[src/rtl/led_matrix_pkg.sv]
// led_matrix_pkg: shared geometry and row types for the 8x8 LED matrix datapath
package led_matrix_pkg;
  localparam int LED_ROWS = 8;
  localparam int LED_COLS = 8;
  typedef logic [2:0] row_idx_t;
  typedef logic [LED_COLS-1:0] row_data_t;
endpackage

[src/rtl/led_frame_buffer.sv]
// led_frame_buffer: two 8x8 frames; writes land in the back frame, reads come from the front
module led_frame_buffer
  import led_matrix_pkg::*;
(
  input  logic      clock,
  input  logic      reset,
  input  logic      wr_en,
  input  row_idx_t  wr_row,
  input  row_data_t wr_data,
  input  logic      swap,
  input  row_idx_t  rd_row,
  output row_data_t rd_data
);
  row_data_t mem [2][LED_ROWS];
  logic front;
  // a write on the swap edge still targets the pre-swap back frame
  always_ff @(posedge clock or posedge reset)
    if (reset) begin
      front <= 1'b0;
      for (int r = 0; r < LED_ROWS; r++) begin
        mem[0][r] <= '0;
        mem[1][r] <= '0;
      end
    end else begin
      if (wr_en) mem[~front][wr_row] <= wr_data;
      if (swap) front <= ~front;
    end
  assign rd_data = mem[front][rd_row];
endmodule

[src/rtl/led_matrix_scan.sv]
// led_matrix_scan: row-multiplexed refresh of a double-buffered 8x8 frame with anti-ghost blanking
// LED_MATRIX_SCAN_DIM_EN adds a brightness input that gates cols to a 1/16-step duty per dwell.
module led_matrix_scan
  import led_matrix_pkg::*;
#(
  parameter int clk_div_width = 16,
  parameter int blank_cycles  = 4
) (
  input  logic      clock,
  input  logic      reset,
  input  logic      wr_en,
  input  row_idx_t  wr_row,
  input  row_data_t wr_data,
  input  logic      swap_req,
`ifdef LED_MATRIX_SCAN_DIM_EN
  input  logic [3:0] brightness,
`endif
  output logic      swap_ack,
  output logic      frame_start,
  output row_data_t rows,
  output row_data_t cols
);
  localparam logic [clk_div_width-1:0] blank_lim = clk_div_width'(blank_cycles);
  logic [clk_div_width-1:0] cnt;
  row_idx_t  row_idx;
  row_data_t front_row;
  logic tc, boundary, swap, blank, dark;
  assign tc       = &cnt;
  assign boundary = tc && row_idx == 3'd7;
  assign swap     = boundary && swap_req;
  assign blank    = cnt < blank_lim;
`ifdef LED_MATRIX_SCAN_DIM_EN
  logic [3:0] bright_q;
  // latched on the edge that starts each dwell so the duty is stable within a row
  always_ff @(posedge clock or posedge reset)
    if (reset) bright_q <= '0;
    else if (tc) bright_q <= brightness;
  assign dark = cnt[clk_div_width-1 -: 4] >= bright_q;
`else
  assign dark = 1'b0;
`endif
  led_frame_buffer u_frame (
    .clock   (clock),
    .reset   (reset),
    .wr_en   (wr_en),
    .wr_row  (wr_row),
    .wr_data (wr_data),
    .swap    (swap),
    .rd_row  (row_idx),
    .rd_data (front_row)
  );
  always_ff @(posedge clock or posedge reset)
    if (reset) begin
      cnt         <= '0;
      row_idx     <= '0;
      rows        <= '0;
      cols        <= '0;
      swap_ack    <= 1'b0;
      frame_start <= 1'b0;
    end else begin
      cnt         <= cnt + clk_div_width'(1);
      row_idx     <= tc ? row_idx + 3'd1 : row_idx;
      rows        <= blank ? '0 : row_data_t'(1) << row_idx;
      cols        <= (blank || dark) ? '0 : front_row;
      swap_ack    <= swap;
      frame_start <= boundary;
    end
endmodule

[config.mk]
export PLATFORM = asap7
export DESIGN_NAME = led_matrix_scan
export DESIGN_NICKNAME = d
export VERILOG_FILES = /design/src/rtl/led_matrix_pkg.sv /design/src/rtl/led_frame_buffer.sv /design/src/rtl/led_matrix_scan.sv
export SDC_FILE = /design/constraint.sdc
export NUM_CORES = 1
export LEC_CHECK = 0
export BUFFER_PORTS_ARGS = -buffer_cell BUFx2_ASAP7_75t_R
export CORE_MARGIN = 1.2
export CORE_UTILIZATION = 50
export CORNER = WC
export CTS_CLUSTER_DIAMETER = 30
export DETAILED_ROUTE_END_ITERATION = 12
export PLACE_DENSITY = 0.74
export SLEW_MARGIN = 20
export SYNTH_ARGS = -nofsm -noshare
export SYNTH_HDL_FRONTEND = slang
export SYNTH_SLANG_ARGS = --single-unit
[constraint.sdc]
# times in ps, capacitances in fF
create_clock -name clock -period 2210 [get_ports clock]
set_clock_uncertainty 15 [all_clocks]
set_input_delay 110.5 -clock clock [delete_from_list [all_inputs] [get_ports clock]]
set_output_delay 110.5 -clock clock [all_outputs]
set_load 1 [all_outputs]
==> flow_summary.yaml, run 1 <==
placement:
  gp_congestion: 0.554
  dp_hpwl_um: 1440
  portBuffers: 32
pwr:
  finalPower_uw: 186
  p_per_area_nw_per_um2: 1380
  peakVddDrop_mv: 0.566
  p_leak_uw: 1.22
worst_hold_path:
  hp-class: "primary input to async pin"
finish:
  antenna_cells: 0
  layout.nets: 978
  final_common_cell: "NAND2x1"
  final_cell_mix: "210 x NAND2x1, 166 x DFFASRHQNx1, 166 x TIEHIx1, 128 x OA21x2, 62 x INVx1"
  syn_to_final_growth_pct: 12.4
  fillers: 1157
  layout-drive-gt1-share_pct: 29.3
detailed_routing:
  drt-m2-wl_um: 846
  via_per_inst: 7.17
  ant_nets: 0
  wl_per_cell_um: 2.10
  vias: 7790
  drt_first_pass_iters: 4
  drcViolationCount: 0
  wl_m3_um: 1140
  drt_wl_total_um: 2290
  m4RoutedLength_um: 252
  drtIter0Drc: 256
synth:
  syn_inst: 799
  synth_seq_cells: 166
  ys_warn_count: 1
  synth_area_um2: 120
  synth-seq-area-share_pct: 52.4
  yosysUniqueCellTypes: 25
  syn_avg_cell_area_um2: 0.150
timing:
  hold_viol_final: 0
  rsz0062_at_grt: "false"
  relSlewSlack_pct: 24.7
  setup_tns_ps: 0
  finalSetupViolCount: 0
  finalMaxSlewViolations: 0
  tightest_slew_ps: 241
  fin_crit_ps: 620
  clock.fmax_mhz: 1610
  fin_crit_sh_pct: 28.0
setup_path:
  crit_buf_inv: 2
  r2r_slack_ps: 1590
  path_cells: "INVx3 > BUFx2 > AND2x2 > NAND2x1 > NAND2x1 > OA21x2"
  worstReg2RegStart: "u_frame.front"
  critPathMaxFanout: 28
  criticalPathCategory: "register to register"
  path_delay_family: "buffers and inverters"
  cp_data_required_time_ps: 2290
  reg2regPathDepth: 6
  crit_top_cell: "NAND2x1"
  max_stage_delay_ps: 128
  crit_arrival_ps: 700
  crit_path_start_kind: "register"
  endpoint_kind: "register"
  reg2reg_to: "u_frame.mem[66]"
  slowest_stage: "BUFx2"
floorplan:
  die_w_um: 17.9
  pin_count: 33
  initial_core_util_pct: 51.5
  fp.dieH_um: 17.9
  core_um2: 234
  dieArea_um2: 320
  rows: 56
clocking:
  postCtsSetupBuffers: 0
  ctsResizeCount: 0
  cts_root_buf: "BUFx4"
  cts.sinks: 166
  clockBufferDepth: 2
  cts_buffers: 17
  htree_levels: 4
  cts_tree: "done"
  clkSlewWorstSetupHoldPaths_ps: 24
  insertion_delay_ps: 129
grt:
  grt.overflow.total: 0
  grt_start_max_net_pins: 86
  track_usage_pct: 8.73
  grt_pass1_vias: 6760
  grt_pass1_wl_um: 3570
job:
  max-cap-violations: 0
run_status:
  status: "finished clean"
power breakdown:
part	internal, uW	leakage [uW]	total, uW	switching, uW
sequential	77.6	0.433	87.0	8.94
clock	31.5	0.100	59.7	28.1
combinational	21.9	0.689	39.3	16.7
total	131	1.22	186	53.8
state kept, by name (all words and copies together), names as in the netlist:
signal         count
cnt               16
cols               8
frame_start        1
row_idx            3
rows               8
swap_ack           1
u_frame.front      1
u_frame.mem      128
final cells by class:
cell class | instances | area [um^2] | area share [%]
tie cells | 166 | 7.26 | 5.37
flip-flops and latches | 166 | 62.9 | 46.6
well taps | 112 | 3.27 | 2.42
repair buffers | 40 | 3.51 | 2.60
clock buffers | 20 | 3.95 | 2.92
inverters | 64 | 2.87 | 2.13
multi-input cells | 508 | 50.0 | 37.0
clock inverters | 11 | 1.31 | 0.971
how the worst max path moves through the flow:
| stage | startpoint | cells past startpoint | slack [ps] | end |
|---|---|---|---|---|
| 2_1_floorplan | reset | 1 | 1288 | cnt[0] |
| 3_3_place_gp | u_frame.front | 6 | 1617 | u_frame.mem[71] |
| 3_5_place_dp | u_frame.front | 6 | 1611 | u_frame.mem[71] |
| 4_1_cts | u_frame.front | 6 | 1604 | u_frame.mem[71] |
| 5_1_grt | u_frame.front | 6 | 1577 | u_frame.mem[66] |
| 6_report | u_frame.front | 6 | 1590 | u_frame.mem[66] |
worst min-delay path: cells and delay by family:
family,cells,cell delay (ps)
buf+inv,3,87
logic make-up (layout without fill, tap and decap cells):
group                  Yosys count  count (layout)  synth area share, %
AND/OR/NAND/NOR                288             288                 21.3
AO/OA/AOI/OAI                  206             206                 18.5
flip-flops                     166             166                 52.4
buffers and inverters          124             135                 5.97
XOR/XNOR                        14              14                 1.88
other                            1             166               0.0364
timing repair:
item / CTS / global route
hold endpoints to repair: 1 / 20
hold buffers: 1 / 1
endpoints found under the setup margin: 0 / 0
through the flow:
step	util, %	setup WS [ps]	hold slack, ps	instances	area [um^2]
6_report	57.9	1590	10.5	1087	135
5_1_grt	57.9	1577	5.76	1087	135
4_1_cts	57.6	1604	18.3	1084	134
3_5_place_dp	55.3	1611	78.9	1052	129
3_3_place_gp	55.3	1617	77.0	1052	129
2_1_floorplan	-	1288	71.6	964	127
synth_stat cells:
library cell  instances  area share, %
AND4x1                5           0.42
AND5x1                1          0.097
INVx1                64            2.3
AO32x1                2           0.19
AND3x1                4           0.29
NAND2x1             210             15
TIEHIx1               1          0.036
XNOR2x2               3           0.40
OAI21x1               5           0.49
NOR3x1                1           0.13
AO33x2               15            1.8
OR4x1                 5           0.42
OR3x1                28            2.0
AND2x2               19            1.4
BUFx2                60            3.6
OA21x2              128             11
AO22x1                7           0.76
OR2x2                 6           0.44
AO21x1               17            1.2
DFFASRHQNx1         166             52
XNOR2x1               1           0.15
OR5x1                 4           0.39
XOR2x2               10            1.3
NOR2x1                5           0.36
OA211x2              32            3.1
routing by layer:
layer	part of all wire (%)	vias to the layer above	track usage (%)
M6	0	0	0
M3	50	490	17.2
M4	11	39	2.00
M2	37	4457	21.4
M5	2.1	0	2.37
M7	0	-	0
M1	-	2804	-
Note: power is estimated with default switching activity, not from simulation.
==> inputs of run 2 (changes only) <==
--- a/config.mk
+++ b/config.mk
@@ -11,7 +11,7 @@
 export CORNER = WC
 export CTS_CLUSTER_DIAMETER = 30
 export DETAILED_ROUTE_END_ITERATION = 12
-export PLACE_DENSITY = 0.74
+export PLACE_DENSITY = 0.76
 export SLEW_MARGIN = 20
 export SYNTH_ARGS = -nofsm -noshare
 export SYNTH_HDL_FRONTEND = slang
==> constraint.sdc (replaced) <==
# times in ps, capacitances in fF
create_clock -name clock -period 530 [get_ports clock]
set_clock_uncertainty 15 [all_clocks]
set_input_delay 26.5 -clock clock [delete_from_list [all_inputs] [get_ports clock]]
set_output_delay 26.5 -clock clock [all_outputs]
set_load 1 [all_outputs]
==> run 2 against run 1 <==
Effect of this change:
- cell count is 4.6% higher
- largest cell class unchanged
- global-route usage grew 0.28 points
- routed wire length is 2.2% higher
- non-clock buffer count increased by 49
- highest routed layer unchanged
- hold slack lost 7.8 ps
==> flow_summary.yaml, run 2 (synthesized netlist as in run 1, its figures left out) <==
timing:
  setup_ws_ps: 26.5
  hold_viol_final: 0
  finalSetupViolCount: 0
  clock.fmax_mhz: 1990
  fin_crit_ps: 504
  finalMaxSlewViolations: 0
  fin_crit_sh_pct: 95.0
  setup_tns_ps: 0
  relSlewSlack_pct: 25.5
  rsz0062_at_grt: "false"
  tightest_slew_ps: 238
grt:
  grt.overflow.total: 0
  grt_pass1_wl_um: 3720
  track_usage_pct: 9.02
  grt_pass1_vias: 7066
  grt_start_max_net_pins: 70
setup_path:
  criticalPathCategory: "register to register"
  crit_path_start_kind: "register"
  critPathMaxFanout: 4
  r2r_slack_ps: 26
  endpoint_kind: "register"
  crit_arrival_ps: 584
  cp_data_required_time_ps: 610
finish:
  syn_to_final_growth_pct: 15.6
  layout.nets: 1027
  top_register: "u_frame.mem"
  largest_register_ffs: 128
  reg_top3: "u_frame.mem: 128 flops, cnt: 16 flops"
  final_cell_mix: "210 x NAND2x1, 166 x DFFASRHQNx1, 166 x TIEHIx1, 128 x OA21x2, 74 x BUFx2"
  layout-drive-gt1-share_pct: 32.8
  final_common_cell: "NAND2x1"
  fillers: 1190
  antenna_cells: 0
detailed_routing:
  ant_nets: 0
  via_per_inst: 7.02
  wl_per_cell_um: 2.06
  vias: 7978
  drcViolationCount: 0
  drt_wl_total_um: 2340
  drt_first_pass_iters: 4
  drtIter0Drc: 171
floorplan:
  die_w_um: 17.9
  core_um2: 234
  fp.dieH_um: 17.9
  rows: 56
  initial_core_util_pct: 51.5
  dieArea_um2: 320
  pin_count: 33
placement:
  dp_hpwl_um: 1540
  gp_congestion: 0.569
  place_ws_ps: 35.8
  portBuffers: 32
clocking:
  clockBufferDepth: 2
  cts.sinks: 166
  htree_levels: 4
  clkSlewWorstSetupHoldPaths_ps: 30
  cts_buffers: 17
  insertion_delay_ps: 129
  cts_root_buf: "BUFx4"
  cts_tree: "done"
run_status:
  status: "finished clean"
pwr:
  peakVddDrop_mv: 2.20
  p_leak_uw: 1.28
  finalPower_uw: 770
  p_per_area_nw_per_um2: 5540
job:
  max-cap-violations: 0
worst_hold_path:
  hp-class: "primary input to register"
[run 2: cell count changes in the layout (fill, tap and decap cells not counted), sizes merged]
cell     previous run  this run
BUF                60       107
INV                74        76
CKINVDC             1         2
[run 2: metal layers]
layer,part of all wire [%],wire (um),GRT usage (%),vias up
M2,37,860,22.1,4519
M3,51,1190,18.2,513
M5,1.8,42,1.67,0
M6,0,0,0,0
M4,11,246,2.17,43
M1,-,-,-,2903
M7,0,0,0,-
[run 2: path summary, 6_finish.rpt]
path | from | endpoint | cells after the start
worst max register to register | cnt[3] | row_idx[2] | 5
min in group asynchronous | reset | u_frame.mem[1] | 6
max in group asynchronous | reset | cnt[2] | 6
worst max-delay path | cnt[3] | row_idx[2] | 5
worst min-delay path | wr_row[0] | u_frame.mem[47] | 5
worst min register to register | row_idx[2] | frame_start | 1
[run 2: final cells by class]
class / instances / area [um^2] / share of cell area [%]
sequential: 166 / 62.9 / 45.3
tie: 166 / 7.26 / 5.23
clock buffer: 18 / 3.54 / 2.55
tap: 112 / 3.27 / 2.35
timing repair buffer: 89 / 7.12 / 5.12
multi-input combinational: 508 / 50.0 / 36.0
inverter: 64 / 2.90 / 2.09
clock inverter: 14 / 1.85 / 1.33
[run 2: through the flow]
stage	hold slack, ps	std cells	cell area [um^2]	util (%)
after floorplan	12.6	964	127	-
after global placement	47.2	1077	131	56.3
after detailed placement	46.6	1077	131	56.3
after CTS	2.30	1137	139	59.5
after global routing	2.40	1137	139	59.5
final	2.73	1137	139	59.5
[run 2: timing repair]
action / 4_1_cts / 5_1_grt
endpoints found under the hold margin: 199 / 0
hold buffers: 28 / 0
setup buffers: 0 / 0
[run 2: power by group]
| part | switching, uW | internal, uW | total [uW] |
|---|---|---|---|
| clock | 122 | 122 | 244 |
| sequential | 38.3 | 323 | 362 |
| combinational | 69.0 | 93.8 | 164 |
| total | 229 | 539 | 770 |
[run 2: critical path, cell delays in order, from the launching register on]
cell and delay [ps]:
DFFASRHQNx1 111, OR5x1 86, OR5x1 85, OR4x1 80
OR2x2 48, XNOR2x2 44
==> inputs of run 3 (changes only) <==
--- a/config.mk
+++ b/config.mk
@@ -5,14 +5,18 @@
 export SDC_FILE = /design/constraint.sdc
 export NUM_CORES = 1
 export LEC_CHECK = 0
+export ABC_CLOCK_PERIOD_IN_PS = 530
 export BUFFER_PORTS_ARGS = -buffer_cell BUFx2_ASAP7_75t_R
 export CORE_MARGIN = 1.2
 export CORE_UTILIZATION = 50
 export CORNER = WC
 export CTS_CLUSTER_DIAMETER = 30
 export DETAILED_ROUTE_END_ITERATION = 12
+export MAX_ROUTING_LAYER = M5
 export PLACE_DENSITY = 0.76
 export SLEW_MARGIN = 20
 export SYNTH_ARGS = -nofsm -noshare
 export SYNTH_HDL_FRONTEND = slang
+export SYNTH_HIERARCHICAL = 1
+export SYNTH_MINIMUM_KEEP_SIZE = 0
 export SYNTH_SLANG_ARGS = --single-unit
==> run 3 against run 2 <==
Effect of this change:
- critical endpoint is now cnt[15]
- routed wire length decreased by 6.2%
- flip-flop and latch count unchanged
- critical path depth shrank 1
==> flow_summary.yaml, run 3 <==
worst_hold_path:
  hp-class: "primary input to register"
floorplan:
  die_w_um: 18.2
  pin_count: 33
  fp.dieH_um: 18.2
  core_um2: 247
  dieArea_um2: 332
  initial_core_util_pct: 50.6
  rows: 58
synth:
  synth.area.top_cells: "DFFASRHQNx1 50%, NAND2x1 14%, OA21x2 10%"
  syn_avg_cell_area_um2: 0.152
  syn_inst: 823
  async_flop_share_pct: 100
  yosys.area.top_type: "DFFASRHQNx1"
  yosysUniqueCellTypes: 33
  yosysTopAreaCellShare_pct: 50.3
  synth_most_common_cell: "NAND2x1"
  synth_area_um2: 125
  ys_top_cells_by_count: "196 x NAND2x1, 166 x DFFASRHQNx1, 128 x OA21x2"
  synth_seq_cells: 166
  synth-seq-area-share_pct: 50.3
  ys.flop_type: "DFFASRHQNx1"
  ys_warn_count: 33
job:
  max-cap-violations: 0
placement:
  gp_congestion: 0.580
  portBuffers: 32
  dp_hpwl_um: 1420
pwr:
  peakVddDrop_mv: 1.89
  p_leak_uw: 1.51
  p_per_area_nw_per_um2: 4320
  finalPower_uw: 610
finish:
  final_common_cell: "NAND2x1"
  antenna_cells: 0
  layout-drive-gt1-share_pct: 36.4
  syn_to_final_growth_pct: 12.9
  largest_register_ffs: 128
  top_register: "u_frame/mem"
  reg_top3: "u_frame/mem: 128 flops, cnt: 16 flops"
  fin_util_pct: 57.2
  layout.nets: 1044
  final_cell_mix: "196 x NAND2x1, 166 x DFFASRHQNx1, 166 x TIEHIx1, 128 x OA21x2, 86 x INVx1"
clocking:
  htree_levels: 4
  postCtsSetupBuffers: 0
  clkSlewWorstSetupHoldPaths_ps: 27
  insertion_delay_ps: 126
  cts_buffers: 17
  ctsResizeCount: 0
  clockBufferDepth: 2
  cts_root_buf: "BUFx4"
  cts_tree: "done"
  cts.sinks: 166
grt:
  grt_pass1_wl_um: 3590
  grt.overflow.total: 0
  grt_start_max_net_pins: 73
  track_usage_pct: 10.9
  grt_pass1_vias: 7029
timing:
  fin_crit_ps: 479
  hold_viol_final: 0
  finalSetupViolCount: 0
  clock.fmax_mhz: 2090
  finalMaxSlewViolations: 0
  fin_crit_sh_pct: 90.4
  relSlewSlack_pct: 25.3
  setup_tns_ps: 0
  tightest_slew_ps: 239
  rsz0062_at_grt: "false"
setup_path:
  slowest_stage: "DFFASRHQNx1"
  criticalPathCategory: "register to register"
  reg2regPathDepth: 4
  cp_data_required_time_ps: 607
  critPathMaxFanout: 12
  endpoint_kind: "register"
  crit_arrival_ps: 556
  crit_path_start_kind: "register"
  r2r_slack_ps: 51
  crit_top_cell: "OR4x1"
  crit_path_end: "cnt[15]"
  worstReg2RegStart: "cnt[1]"
  max_stage_delay_ps: 112
  worstSetupStartpoint: "cnt[1]"
  reg2reg_to: "cnt[15]"
  path_cells: "OR4x1 > OR3x1 > OR4x1 > XOR2x2"
detailed_routing:
  drtIter0Drc: 222
  vias: 7883
  drt_first_pass_iters: 4
  wl_per_cell_um: 1.90
  drt_wl_total_um: 2190
  via_per_inst: 6.81
  drcViolationCount: 0
  ant_nets: 0
run_status:
  status: "finished clean"
run 3: report_power, final:
part,switching [uW],leakage (uW),internal (uW)
combinational,34.9,0.948,36.7
clock,115,0.0997,131
sequential,17.5,0.458,273
run 3: critical path: cells and delay by family, from the launching register on:
family | cells | cell delay [ps]
xor gates and xnor gates | 1 | 52
DFF | 1 | 112
and+or+nand+nor | 3 | 266
run 3: how the worst min path moves through the flow:
stage          startpoint         endpoint  slack, ps  depth (start not counted)
2_1_floorplan    swap_req         swap_ack         23                          1
3_3_place_gp     swap_req         swap_ack         51                          2
3_5_place_dp     swap_req         swap_ack         51                          2
4_1_cts        wr_data[7]  u_frame/mem[95]          3                          4
5_1_grt        wr_data[1]  u_frame/mem[81]          2                          4
6_report       wr_data[1]  u_frame/mem[81]          6                          4
run 3: per-layer routing:
layer / vias to the layer above / wire length (um) / global-route usage (%)
M7: - / 0 / -
M3: 413 / 1100 / 16.8
M6: 0 / 0 / -
M2: 4475 / 844 / 20.5
M4: 29 / 214 / 2.03
M5: 0 / 33 / 1.69
M1: 2966 / - / -
run 3: per-stage QoR:
stage | hold slack, ps | setup WS (ps) | area (um^2) | instances
6_report | 5.68 | 51.0 | 141 | 1157
5_1_grt | 1.64 | 39.8 | 141 | 1157
4_1_cts | 3.01 | 51.9 | 140 | 1149
3_5_place_dp | 50.8 | 57.2 | 133 | 1093
3_3_place_gp | 50.7 | 62.4 | 133 | 1093
2_1_floorplan | 23.1 | 73.3 | 132 | 987
run 3: layout make-up:
| type | instances | area [um^2] |
|---|---|---|
| Tie cell | 166 | 7.26 |
| Multi-Input combinational cell | 496 | 50.4 |
| Clock inverter | 11 | 1.52 |
| Fill cell | 1222 | 106 |
| Sequential cell | 166 | 62.9 |
| Tap cell | 116 | 3.38 |
| Clock buffer | 20 | 3.95 |
| Inverter | 92 | 4.24 |
| Timing Repair Buffer | 90 | 7.48 |
run 3: cells by family (layout without fill, tap and decap cells):
kind of cell | count (synthesis) | in the layout | share of synthesized area (%)
xor+xnor | 13 | 13 | 1.67
flops | 166 | 166 | 50.3
buf+inv | 159 | 213 | 9.30
other cells | 2 | 166 | 0.0699
compound gates | 214 | 214 | 18.8
simple gates | 269 | 269 | 19.8
run 3: timing repair:
action | CTS | global route
endpoints found under the setup margin | 0 | 0
endpoints found under the hold margin | 243 | 7
hold buffers | 25 | 4
